[src/rtl/bf_program_loader.sv]
// Program-memory loader for the BF machine: turns switch characters into opcodes,
// tracks bracket nesting and appends END on finish.
module bf_program_loader #(
    parameter int ADDR_W  = 16,
    parameter int MAX_LEN = 1024,
    parameter int DEPTH_W = 8
) (
    input  logic              clock,
    input  logic              reset,
    input  logic [7:0]        switches,
    input  logic              enter,
    input  logic              finish,
    output logic [ADDR_W-1:0] pm_addr,
    output logic [3:0]        pm_data,
    output logic              pm_wren,
    output logic              input_done,
    output logic              bracket_err,
    output logic              full,
    output logic [ADDR_W-1:0] length
);

    typedef enum logic [2:0] {LOAD, WRITE, TERM, DONE, ERROR} state_t;

    localparam logic [ADDR_W-1:0]  LAST_ADDR = ADDR_W'(MAX_LEN - 1);
    localparam logic [DEPTH_W-1:0] DEPTH_MAX = '1;
    localparam logic [3:0]         OP_OPEN   = 4'd7;
    localparam logic [3:0]         OP_CLOSE  = 4'd8;

    state_t             state, nextState;
    logic [2:0]         enterSync, finishSync;
    logic               enterEvt, finishEvt;
    logic [ADDR_W-1:0]  addr, pmAddrReg;
    logic [DEPTH_W-1:0] depth;
    logic [3:0]         opReg;
    logic               captureOp;
    logic [4:0]         decoded;

    // Returns {valid, opcode}; unknown characters decode as invalid.
    function automatic logic [4:0] decodeChar(input logic [7:0] ch);
        logic [4:0] r;
        case (ch)
            8'h3E:   r = {1'b1, 4'd1};
            8'h3C:   r = {1'b1, 4'd2};
            8'h2B:   r = {1'b1, 4'd3};
            8'h2D:   r = {1'b1, 4'd4};
            8'h2E:   r = {1'b1, 4'd5};
            8'h2C:   r = {1'b1, 4'd6};
            8'h5B:   r = {1'b1, 4'd7};
            8'h5D:   r = {1'b1, 4'd8};
            default: r = 5'd0;
        endcase
        return r;
    endfunction

    assign decoded = decodeChar(switches);

    // Key synchronisers: [0],[1] resynchronise, [2] remembers the previous level.
    always_ff @(posedge clock or negedge reset) begin
        if (!reset) begin
            enterSync  <= '0;
            finishSync <= '0;
            enterEvt   <= 1'b0;
            finishEvt  <= 1'b0;
        end else begin
            enterSync  <= {enterSync[1:0], enter};
            finishSync <= {finishSync[1:0], finish};
            enterEvt   <= enterSync[1] & ~enterSync[2];
            finishEvt  <= finishSync[1] & ~finishSync[2];
        end
    end

    always_comb begin
        nextState = state;
        captureOp = 1'b0;
        case (state)
            LOAD: begin
                if (finishEvt) begin
                    nextState = (depth == '0) ? TERM : ERROR;
                end else if (enterEvt && !full && decoded[4]) begin
                    if ((decoded[3:0] == OP_CLOSE && depth == '0) ||
                        (decoded[3:0] == OP_OPEN && depth == DEPTH_MAX)) begin
                        nextState = ERROR;
                    end else begin
                        nextState = WRITE;
                        captureOp = 1'b1;
                    end
                end
            end
            WRITE:   nextState = LOAD;
            TERM:    nextState = DONE;
            DONE:    nextState = DONE;
            ERROR:   nextState = ERROR;
            default: nextState = LOAD;
        endcase
    end

    always_ff @(posedge clock or negedge reset) begin
        if (!reset) begin
            state     <= LOAD;
            addr      <= '0;
            depth     <= '0;
            opReg     <= '0;
            pmAddrReg <= '0;
        end else begin
            state <= nextState;
            if (captureOp) opReg <= decoded[3:0];
            // pm_addr is latched on entry to a write state so it holds afterwards.
            if (nextState == WRITE || nextState == TERM) pmAddrReg <= addr;
            if (state == WRITE) begin
                addr <= addr + 1'b1;
                if (opReg == OP_OPEN)       depth <= depth + 1'b1;
                else if (opReg == OP_CLOSE) depth <= depth - 1'b1;
            end
        end
    end

    assign pm_wren     = (state == WRITE) || (state == TERM);
    assign pm_data     = (state == TERM) ? 4'd0 : opReg;
    assign pm_addr     = pmAddrReg;
    assign input_done  = (state == DONE);
    assign bracket_err = (state == ERROR);
    assign full        = (addr == LAST_ADDR);
    assign length      = addr;

endmodule

[config.mk]
export PLATFORM = asap7
export DESIGN_NAME = bf_program_loader
export DESIGN_NICKNAME = d
export VERILOG_FILES = /design/src/rtl/bf_program_loader.sv
export SDC_FILE = /design/constraint.sdc
export NUM_CORES = 1
export LEC_CHECK = 0
export ABC_CLOCK_PERIOD_IN_PS = 285
export BUFFER_PORTS_ARGS = -buffer_cell BUFx4_ASAP7_75t_R
export CAP_MARGIN = 20
export CELL_PAD_IN_SITES_DETAIL_PLACEMENT = 1
export CELL_PAD_IN_SITES_GLOBAL_PLACEMENT = 1
export CORE_MARGIN = 1
export CORE_UTILIZATION = 41
export CORNER = BC
export DETAILED_ROUTE_END_ITERATION = 10
export PLACE_DENSITY_LB_ADDON = 0.1
export SYNTH_ARGS = -nofsm -noshare
export SYNTH_HDL_FRONTEND = slang
export SYNTH_SLANG_ARGS = --single-unit
[constraint.sdc]
# times in ps, capacitances in fF
create_clock -name clock -period 285 [get_ports clock]
set_clock_uncertainty 5 [all_clocks]
set_input_delay 42.75 -clock clock [delete_from_list [all_inputs] [get_ports clock]]
set_output_delay 42.75 -clock clock [all_outputs]
set_load 2 [all_outputs]
Yosys cells after proc, flatten, opt, wreduce, memory -nomap -nowiden
Index checks and enable logic that the tools add are counted.
- flip-flop bits (word level): 55
- input port bits: 12
- output and inout bits: 40
- word-level logic and storage cells: 62
- add/subtract/negate cells: 3
- equality and inequality tests: 20
- multiplexer cells: 13
- bitwise gates (word level): 4
- reduce and logical (&&, ||, !) cells: 13
- operators with widths (operator ; count):
    $eq 8x6->1 const B ; 6
    $pmux 5 s8 ; 1
    $add 16x1->16 const B ; 1
    $eq 16x10->1 const B ; 1
    $eq 8x7->1 const B ; 2
    $mux 8 ; 2
    $mux 3 ; 4
    $eq 3x2->1 const B ; 3
    $pmux 3 s3 ; 1
    $add 8x1->8 const B ; 1
    $eq 4x3->1 const B ; 2
    $eq 4x4->1 const B ; 2
    $eq 8x8->1 const B ; 1
    $logic_not 8->1 ; 1
    $sub 8x1->8 const B ; 1
    $eq 3x1->1 const B ; 2
    $logic_and 1x1->1 ; 4
    $mux 1 ; 4
    $mux 4 ; 1
    $eq 3x3->1 const B ; 1
    $logic_not 3->1 ; 1
    $logic_or 1x1->1 ; 3
    $and 1x1->1 ; 2
    $not 1->1 ; 2
    4 further kinds ; 4

Longest topological paths before layout
Gate-level depths: netlist of run 1.
- depth after elaboration: 11
- gate-level depth with buffers: 8
- depth with buffers taken out: 7

Least setup slack after synthesis of run 1
OpenSTA, ideal clock, no wires.
- kind: register to register
- start: reg depth[1]
- end: reg pmAddrReg[12] (netlist: pm_addr[12])
- setup time: 14.7 ps
- arrival time: 219.4 ps
- data required time: 265.3 ps
- path slack: 46.0 ps
- stages on the path, launching flop included: 8
- path buffers: 1
- clock period less this slack: 239.0 ps
- path through: DFFASRHQNx1 AND4x1 AND5x2 NAND3x1 AND5x1 BUFx2 AO211x2 OA21x2
- longest elaborated chain between the ends: 9
- elaborated cells on any way between the ends: 13
- those cells by class: eq/ne: 3; mux: 5; reduce/logical: 5
- RTL lines (item ; line ; text):
    from (decl) ; 33 ; logic [DEPTH_W-1:0] depth;
    from (signal assigned) ; 111 ; if (opReg == OP_OPEN) depth <= depth + 1'b1;
    from (signal assigned) ; 112 ; else if (opReg == OP_CLOSE) depth <= depth - 1'b1;
    $eq 8x8->1 or $logic_not 8->1 (tied branches) ; 81, 78, 80 ;
    $logic_and 1x1->1 (on tied branches) ; 81, 80 ;
    $logic_or 1x1->1 ; 80 ; if ((decoded[3:0] == OP_CLOSE && depth == '0) ||
    $mux 3 ; 80 ;
    $mux 3 ; 79 ; end else if (enterEvt && !full && decoded[4]) begin
    $mux 3 * ; 77 ; if (finishEvt) begin
    $pmux 3 s3 * ; 75 ; case (state)
    $eq 3x1->1 or $eq 3x2->1 (tied branches) ; 108 ; if (nextState == WRITE || nextState == TERM) pmAddrReg <= addr;
    $logic_or 1x1->1 * ; 108 ;
    to (signal assigned) ; 108 ;
    to (decl) ; 32 ; logic [ADDR_W-1:0] addr, pmAddrReg;
Mark *: on every way between the ends. The rest lies on a longest branch, timed or not.
A chain may end at the register's enable or synchronous reset.

Worst setup path after layout of run 1
- start: reg depth[4]
- end: reg pmAddrReg[12] (netlist: pm_addr[12])
The elaborated chain is that of the path after synthesis.

==> impl_metrics.tcl, run 1 <==
set metrics [dict create \
    cp-start-kind "flop" \
    preCtsSetupSlack_ps 30.42 \
    fin_crit_sh_pct 90.84 \
    leakage_nw 30.28 \
    core_area_um2 106.9 \
    cts_made_buffers 5 \
    clock.fmax_ghz 3.862 \
    io_pins 52 \
    worstSetupPathType "reg -> reg" \
    die_area_um2 155.1 \
    vias_per_cell 6.129 \
    placed_cell_area_um2 54.60 \
    synth.avg_cell_area_um2 0.1556 \
    grt_pass1_vias 2886 \
    grt_usage_pct 7.196 \
    drive_above_1_share_pct 37.28 \
    area_growth_pct 24.79 \
    via_count 2948 \
    hp-class "in -> async" \
    p_per_area_nw_per_um2 6926 \
    cts_resized 0 \
    fin_tns_setup_ps 0 \
    grt_pass1_wl_um 1421 \
    io_buffers 51 \
    fill_cells 745 \
    cp.required_ps 312 \
    initial_core_util_pct 41.91 \
    mostFrequentLayoutCells "55 x INVx1, 55 x DFFASRHQNx1, 55 x TIEHIx1, 51 x BUFx4, 21 x OA21x2" \
    syn_inst 288 \
    status "complete, but fails checks" \
    setup_violations 0 \
    cap_violations 0 \
    clock-sinks 55 \
    cp_max_fo 10 \
    first_pass_iters 2 \
    tightest_slew_ps 116.1 \
    arrival_ps 286 \
    cts-root-buf "BUFx2" \
    violations "negative hold slack" \
    die_h_um 12.46 \
    grt-ovfl-total 0 \
    postCtsSetupRepairBufs 0 \
    place_congestion 0.5132 \
    drc 0 \
    cts-hold-fix-buffers 2 \
    vdd_drop_max_mv 2.890 \
    htreeDepth 2 \
    end_kind "flop" \
    synth_seq_area_share_pct 46.52 \
    syn_area_um2 44.82 \
    drtIter0Drc 69 \
    cts_tree "done" \
    wl_um 881 \
    yosysWarnings 1 \
    slew_headroom_pct 63.72 \
    clkLatencyLatePin_ps 46 \
    synth_cell_types 33 \
    cts_buffer_depth 2 \
    hold_viol 2 \
    nets 417 \
    rsz0062_at_grt "false" \
    clkTransAtPathRegs_ps 39 \
    multi_input_area_um2 20.38 \
    drt.antenna.violating_nets 0 \
    synth.ff_latch_count 55 \
    grt_max_degree 56 \
    maxSlewViolCount 0 \
    post-synth-top-area-cell "DFFASRHQNx1" \
    rows 38 \
    antenna-diode-count 0 \
    period_needed_ps 258.9 \
    design_area_um2 55.93 \
    wl_per_cell_um 1.832 \
    synth_area_leaders "DFFASRHQNx1 47%, AO211x2 8.3%, INVx1 5.4%, XNOR2x2 5.0%, OA21x2 4.8%" \
    whs_ps -4.256 \
    dp_hpwl_um 671.6 \
    fin_ws_ps 26.09 \
    die_w_um 12.46 \
    seq_area_um2 20.85 \
    yosysTopAreaCellShare_pct 46.52 \
]
[flip-flops by register name, indices dropped and copies added (netlist names)]
signal / cells
depth: 8
enterEvt: 1
enterSync: 3
finishEvt: 1
finishSync: 3
length: 16
opReg: 4
pm_addr: 16
state: 3
[through the flow]
| stage | util, % | std cells | power, mW |
|---|---|---|---|
| finish | 52.30 | 481 | 0.3874 |
| global route | 52.30 | 481 | 0.4014 |
| global placement | 51.06 | 469 | 0.2322 |
| detailed placement | 51.06 | 469 | 0.2328 |
| floorplan | - | 342 | 0.2132 |
| CTS | 52.17 | 479 | 0.3890 |
[cell type report]
class	count	share of cell area (%)
sequential	55	37.28
multi-input combinational	165	36.44
timing repair buffer	66	11.76
inverter	56	4.406
tie	55	4.301
tap	76	3.962
clock buffer	6	1.069
clock inverter	2	0.7821
[kinds of logic after synthesis]
kind of cell,synth area share [%]
AND/OR/NAND/NOR,18.93
buffers and inverters,7.905
AO/OA/AOI/OAI,18.93
flip-flops,46.52
XOR/XNOR,7.157
adder cells (fa/ha/maj),0.4554
other,0.09759
[path summary, 6_finish.rpt]
path                                    startpoint                      end  slack, ps  cells after the start
max in group asynchronous                    reset  finishSync[2]$_DFF_PN0_        241                      1
min in group clock                           enter   enterSync[0]$_DFF_PN0_         15                      3
hold reg to reg            finishSync[0]$_DFF_PN0_  finishSync[1]$_DFF_PN0_         27                      1
hold / removal                               reset   pm_addr[7]$_DFFE_PN0P_         -4                      1
setup / recovery              depth[4]$_DFFE_PN0P_  pm_addr[12]$_DFFE_PN0P_         26                      6
setup reg to reg              depth[4]$_DFFE_PN0P_  pm_addr[12]$_DFFE_PN0P_         26                      6
[metal layers]
metal | part of all wire, % | track usage, % | routed length, um | vias to the layer above
M5 | 2.8 | 1.905 | 25 | 0
M6 | 0 | 0 | 0 | 0
M3 | 50 | 15.12 | 443 | 112
M4 | 5.7 | 1.921 | 50 | 31
M1 | - | - | - | 1143
M7 | 0 | 0 | 0 | -
M2 | 41 | 16.12 | 361 | 1662
[critical path, cell delays in order (launching register included)]
cell and delay, ps:
DFFASRHQNx1 58, AND4x1 32, AND5x2 35, AND5x2 46, BUFx3 28, AO211x2 20
OA21x2 16
[synth_stat cells]
cell type and instances:
DFFASRHQNx1 55, AOI21x1 4, OR3x1 13, NAND3x1 2, OAI21x1 5, AO211x2 16
AND2x2 9, BUFx2 6, BUFx6f 3, BUFx4f 1, BUFx3 1, OR2x2 4
XNOR2x2 14, AND3x1 4, AND5x2 2, OR5x1 2, INVx1 55, AND4x1 14
NOR2x1 10, TIEHIx1 1, AOI211x1 1, OA211x2 2, NAND2x2 1, OA31x2 1
NAND2x1 8, FAx1 1, AO21x1 9, OA21x2 21, XOR2x2 6, INVx2 1
OR4x1 12, AOI22x1 1, AND5x1 3
[where the power goes]
part | switching (mW) | internal (mW) | leakage, nW
registers | 0.00177 | 0.181 | 5.79
logic | 0.0273 | 0.0179 | 23.9
clock network | 0.103 | 0.0560 | 0.627
(Power assumes the default switching activity.)
==> run 2: changes to the inputs <==
--- a/config.mk
+++ b/config.mk
@@ -13,6 +13,7 @@
 export CORE_MARGIN = 1
 export CORE_UTILIZATION = 41
 export CORNER = BC
+export CTS_BUF_LIST = BUFx8_ASAP7_75t_R
 export DETAILED_ROUTE_END_ITERATION = 10
 export PLACE_DENSITY_LB_ADDON = 0.1
 export SYNTH_ARGS = -nofsm -noshare
==> run 2 against run 1 <==
The flow now finishes without violations. Clock power rose by 23%. Sequential cell count is the same. Critical path depth unchanged. Critical endpoint unchanged. Core utilization about the same. Sequential power barely moved. Total power grew 9.0%. Cell area hardly changed. Highest routed layer unchanged.
==> impl_metrics.tcl, run 2 (synthesis results as in run 1) <==
set metrics [dict create \
    final-instance-count-excl-fill 477 \
    cp-start-kind "flop" \
    grt_use_m4_pct 1.868 \
    io_buffers 51 \
    clkLatencyLatePin_ps 40 \
    gr-usage-m2_pct 16.22 \
    hold_start "finish" \
    slew_headroom_pct 63.71 \
    dp.cells 469 \
    tightest_slew_ps 116.1 \
    design_area_um2 55.97 \
    wl_m4_um 50 \
    critPathMostFrequentCell "AND5x2" \
    arrival_ps 275 \
    nets 413 \
    top_usage_layer "M2" \
    cts-root-buf "BUFx8" \
    crit_slowest_cell "DFFASRHQNx1" \
    clkTransAtPathRegs_ps 17 \
    drt.antenna.violating_nets 0 \
    timing.rr.start "depth[4]$_DFFE_PN0P_" \
    grt_usage_pct 7.201 \
    fin_tns_setup_ps 0 \
    cp_cell_sequence "AND4x1 -> AND5x2 -> AND5x2 -> BUFx3 -> AO211x2 -> OA21x2" \
    htreeDepth 2 \
    placed_cell_area_um2 54.60 \
    drc 0 \
    wl_m3_um 441 \
    setup_violations 0 \
    p_per_area_nw_per_um2 7546 \
    area_growth_pct 24.89 \
    place_congestion 0.5132 \
    cp_max_fo 10 \
    clock.fmax_ghz 3.922 \
    cts-hold-fix-buffers 0 \
    fill_cells 744 \
    drive_above_1_share_pct 36.66 \
    use_m3_pct 15.10 \
    antenna-diode-count 0 \
    grt_pass1_wl_um 1420 \
    rsz0062_at_grt "false" \
    dp_hpwl_um 671.6 \
    fin_util_pct 52.35 \
    end_kind "flop" \
    io_pins 52 \
    cts_tree "done" \
    cts_resized 0 \
    slowest_delay_ps 54 \
    drtIter0Drc 71 \
    cts_buffer_depth 2 \
    fin_crit_sh_pct 89.48 \
    wl_um 880 \
    worst-path-buf-inv 1 \
    wl_m2_um 361 \
    initial_core_util_pct 41.91 \
    cap_violations 0 \
    grt-ovfl-total 0 \
    postCtsSetupRepairBufs 0 \
    maxSlewViolCount 0 \
    whs_ps 0.4630 \
    cp_top_family "simple AND/OR/NAND/NOR gates" \
    mostFrequentLayoutCells "55 x INVx1, 55 x DFFASRHQNx1, 55 x TIEHIx1, 51 x BUFx4, 21 x OA21x2" \
    clock-sinks 55 \
    die_area_um2 155.1 \
    via_count 2948 \
    grt_pass1_vias 2876 \
    worstSetupPathType "reg -> reg" \
    leakage_nw 30.46 \
    vdd_drop_max_mv 3.393 \
    first_pass_iters 2 \
    startpoint "depth[4]$_DFFE_PN0P_" \
    hp-class "in -> reg" \
    status "completed" \
    grt_max_degree 56 \
    vias_per_cell 6.180 \
    cp.required_ps 305 \
    wl_per_cell_um 1.845 \
    rows 38 \
    die_w_um 12.46 \
    core_area_um2 106.9 \
    hold_viol 0 \
    period_needed_ps 255.0 \
    cts_made_buffers 5 \
    die_h_um 12.46 \
]
## run 2: cell count changes in the layout (fill, tap and decap cells not counted)
cell | before | now
BUFx12 | 1 | 0
BUFx8 | 0 | 5
BUFx2 | 9 | 0
INVx2 | 1 | 2
## run 2: layout make-up
cell class | count | area, um^2 | share of cell area [%]
multi-input cells | 165 | 20.38 | 36.42
tie cells | 55 | 2.406 | 4.298
clock inverters | 3 | 0.4957 | 0.8856
clock buffers | 5 | 0.8748 | 1.563
flip-flops and latches | 55 | 20.85 | 37.25
repair buffers | 62 | 6.284 | 11.23
well taps | 76 | 2.216 | 3.959
inverters | 56 | 2.464 | 4.402
## run 2: metrics by stage
step,power (mW),setup WS [ps]
after floorplan,0.2132,45.97
after global placement,0.2322,32.36
after detailed placement,0.2328,30.42
after CTS,0.4247,31.73
after global routing,0.4357,24.94
final,0.4224,30.00
## run 2: final timing paths
| kind | slack, ps | to | cells after the start |
|---|---|---|---|
| max | 30 | pm_addr[12]$_DFFE_PN0P_ | 6 |
| min | 0.5 | finishSync[0]$_DFF_PN0_ | 1 |
| max reg2reg | 30 | pm_addr[12]$_DFFE_PN0P_ | 6 |
| min reg2reg | 27 | finishSync[1]$_DFF_PN0_ | 1 |
| max in group asynchronous | 234 | finishSync[2]$_DFF_PN0_ | 1 |
| min in group asynchronous | 9 | pm_addr[7]$_DFFE_PN0P_ | 1 |
## run 2: per-layer routing
layer,vias up,part of all wire (%)
M7,-,0
M6,0,0
M5,0,3.0
M4,33,5.7
M3,110,50
M2,1670,41
M1,1135,-
## run 2: power by group
group          leakage, nW  total, mW  internal [mW]  switching (mW)
clock                0.975      0.195         0.0878           0.107
sequential            5.79      0.184          0.182         0.00177
combinational         23.7     0.0440         0.0170          0.0270
==> run 3: changes to the inputs <==
--- a/config.mk
+++ b/config.mk
@@ -13,7 +13,7 @@
 export CORE_MARGIN = 1
 export CORE_UTILIZATION = 41
 export CORNER = BC
-export CTS_BUF_LIST = BUFx8_ASAP7_75t_R
+export CTS_BUF_LIST = BUFx4_ASAP7_75t_R BUFx8_ASAP7_75t_R
 export DETAILED_ROUTE_END_ITERATION = 10
 export PLACE_DENSITY_LB_ADDON = 0.1
 export SYNTH_ARGS = -nofsm -noshare
--- a/constraint.sdc
+++ b/constraint.sdc
@@ -3,4 +3,4 @@
 set_clock_uncertainty 5 [all_clocks]
 set_input_delay 42.75 -clock clock [delete_from_list [all_inputs] [get_ports clock]]
 set_output_delay 42.75 -clock clock [all_outputs]
-set_load 2 [all_outputs]
+set_load 5 [all_outputs]
==> run 3 against run 2 <==
Final cell count is 0.42% higher. Total power is 9.2% lower. Critical path depth stayed put. Worst setup slack hardly changed. Highest routed layer unchanged. Sequential share of layout area is 0.15 points higher. First-iteration DRC count is 23% higher. Non-clock buffer count is 2 higher. Hold slack better by 2.2 ps. Critical endpoint is now pm_addr[11]$_DFFE_PN0P_. Via count is 0.51% lower. Sequential cell count stayed put. Clock power is 21% lower.
==> impl_metrics.tcl, run 3 (synthesis results as in run 1) <==
set metrics [dict create \
    slowest_delay_ps 55 \
    die_h_um 12.46 \
    setup_violations 0 \
    cp-start-kind "flop" \
    cp_max_fo 10 \
    crit_slowest_cell "DFFASRHQNx1" \
    hold_viol 0 \
    cts_made_buffers 5 \
    maxSlewViolCount 0 \
    placed_cell_area_um2 54.60 \
    cts_buffer_depth 2 \
    wl_per_cell_um 1.775 \
    hp-class "in -> async" \
    first_pass_iters 3 \
    clock-sinks 55 \
    dp_hpwl_um 657.8 \
    vdd_drop_max_mv 2.309 \
    cap_violations 0 \
    cp.required_ps 313 \
    die_area_um2 155.1 \
    fill_cells 704 \
    drt.antenna.violating_nets 0 \
    tightest_slew_ps 108.0 \
    final-instance-count-excl-fill 479 \
    fin_tns_setup_ps 0 \
    arrival_ps 283 \
    p_per_area_nw_per_um2 6877 \
    nets 415 \
    critPathMostFrequentCell "AND5x2" \
    status "completed" \
    grt_max_degree 56 \
    fin_util_pct 52.14 \
    clkTransAtPathRegs_ps 25 \
    vias_per_cell 6.123 \
    cp_top_family "simple AND/OR/NAND/NOR gates" \
    core_area_um2 106.9 \
    design_area_um2 55.75 \
    worstSetupPathType "reg -> reg" \
    rsz0062_at_grt "false" \
    grt_usage_pct 7.089 \
    slew_headroom_pct 66.26 \
    grt-ovfl-total 0 \
    grt_pass1_vias 2989 \
    mostFrequentLayoutCells "56 x BUFx4, 55 x INVx1, 55 x DFFASRHQNx1, 55 x TIEHIx1, 21 x OA21x2" \
    drive_above_1_share_pct 36.97 \
    via_count 2933 \
    dp.cells 469 \
    drtIter0Drc 87 \
    rows 38 \
    die_w_um 12.46 \
    antenna-diode-count 0 \
    postCtsSetupRepairBufs 0 \
    htreeDepth 2 \
    leakage_nw 30.13 \
    io_buffers 51 \
    worst-path-buf-inv 1 \
    place_congestion 0.5077 \
    area_growth_pct 24.40 \
    final_common_cell "BUFx4" \
    period_needed_ps 255.0 \
    end_kind "flop" \
    cts-root-buf "BUFx4" \
    io_pins 52 \
    clkLatencyLatePin_ps 46 \
    cts_tree "done" \
    clock.fmax_ghz 3.922 \
    fin_crit_sh_pct 89.47 \
    cts_resized 0 \
    initial_core_util_pct 41.91 \
    drc 0 \
    grt_pass1_wl_um 1408 \
    cp_cell_sequence "AND4x1 -> AND5x2 -> AND5x2 -> BUFx3 -> AO211x2 -> OA21x2" \
    cts-hold-fix-buffers 2 \
    wl_um 850 \
]
run 3: cell count changes in the layout (fill, tap and decap cells not counted):
| cell | change |
|---|---|
| BUFx4 | +5 |
| BUFx8 | -5 |
| BUFx2 | +2 |
run 3: final cells by class:
class                           count  area (um^2)  share of cell area [%]
Multi-Input combinational cell    165        20.38                   36.56
Tie cell                           55        2.406                   4.315
Sequential cell                    55        20.85                   37.40
Inverter                           56        2.464                   4.419
Clock inverter                      3       0.4957                  0.8891
Tap cell                           76        2.216                   3.975
Timing Repair Buffer               64        6.430                   11.53
Clock buffer                        5       0.5103                  0.9153
run 3: power by group:
| part | switching, mW | total (mW) | internal [mW] |
|---|---|---|---|
| logic | 0.0290 | 0.0463 | 0.0173 |
| clock network | 0.104 | 0.154 | 0.0507 |
| registers | 0.00175 | 0.183 | 0.181 |
| total | 0.134 | 0.383 | 0.249 |
run 3: final timing paths:
check | depth (start not counted) | from | slack [ps] | to
setup / recovery | 6 | depth[4]$_DFFE_PN0P_ | 30 | pm_addr[11]$_DFFE_PN0P_
hold / removal | 1 | reset | 3 | pm_addr[5]$_DFFE_PN0P_
setup reg to reg | 6 | depth[4]$_DFFE_PN0P_ | 30 | pm_addr[11]$_DFFE_PN0P_
hold reg to reg | 1 | enterSync[0]$_DFF_PN0_ | 27 | enterSync[1]$_DFF_PN0_
max in group asynchronous | 1 | reset | 242 | depth[3]$_DFFE_PN0P_
min in group clock | 2 | enter | 5 | enterSync[0]$_DFF_PN0_
run 3: metal layers:
| metal | global-route usage, % | up-vias | wire length, um |
|---|---|---|---|
| M1 | - | 1139 | - |
| M2 | 15.48 | 1643 | 332 |
| M3 | 15.12 | 116 | 433 |
| M4 | 1.974 | 35 | 55 |
| M5 | 1.932 | 0 | 29 |
| M6 | 0 | 0 | 0 |
| M7 | 0 | - | 0 |
run 3: stage by stage:
stage	hold slack [ps]	total power, mW	setup WS, ps
3_3_place_gp	26.28	0.2341	32.35
3_5_place_dp	26.87	0.2345	29.84
5_1_grt	2.986	0.3964	25.33
6_report	2.667	0.3834	30.02
4_1_cts	4.504	0.3857	31.96
2_1_floorplan	20.85	0.2153	45.93
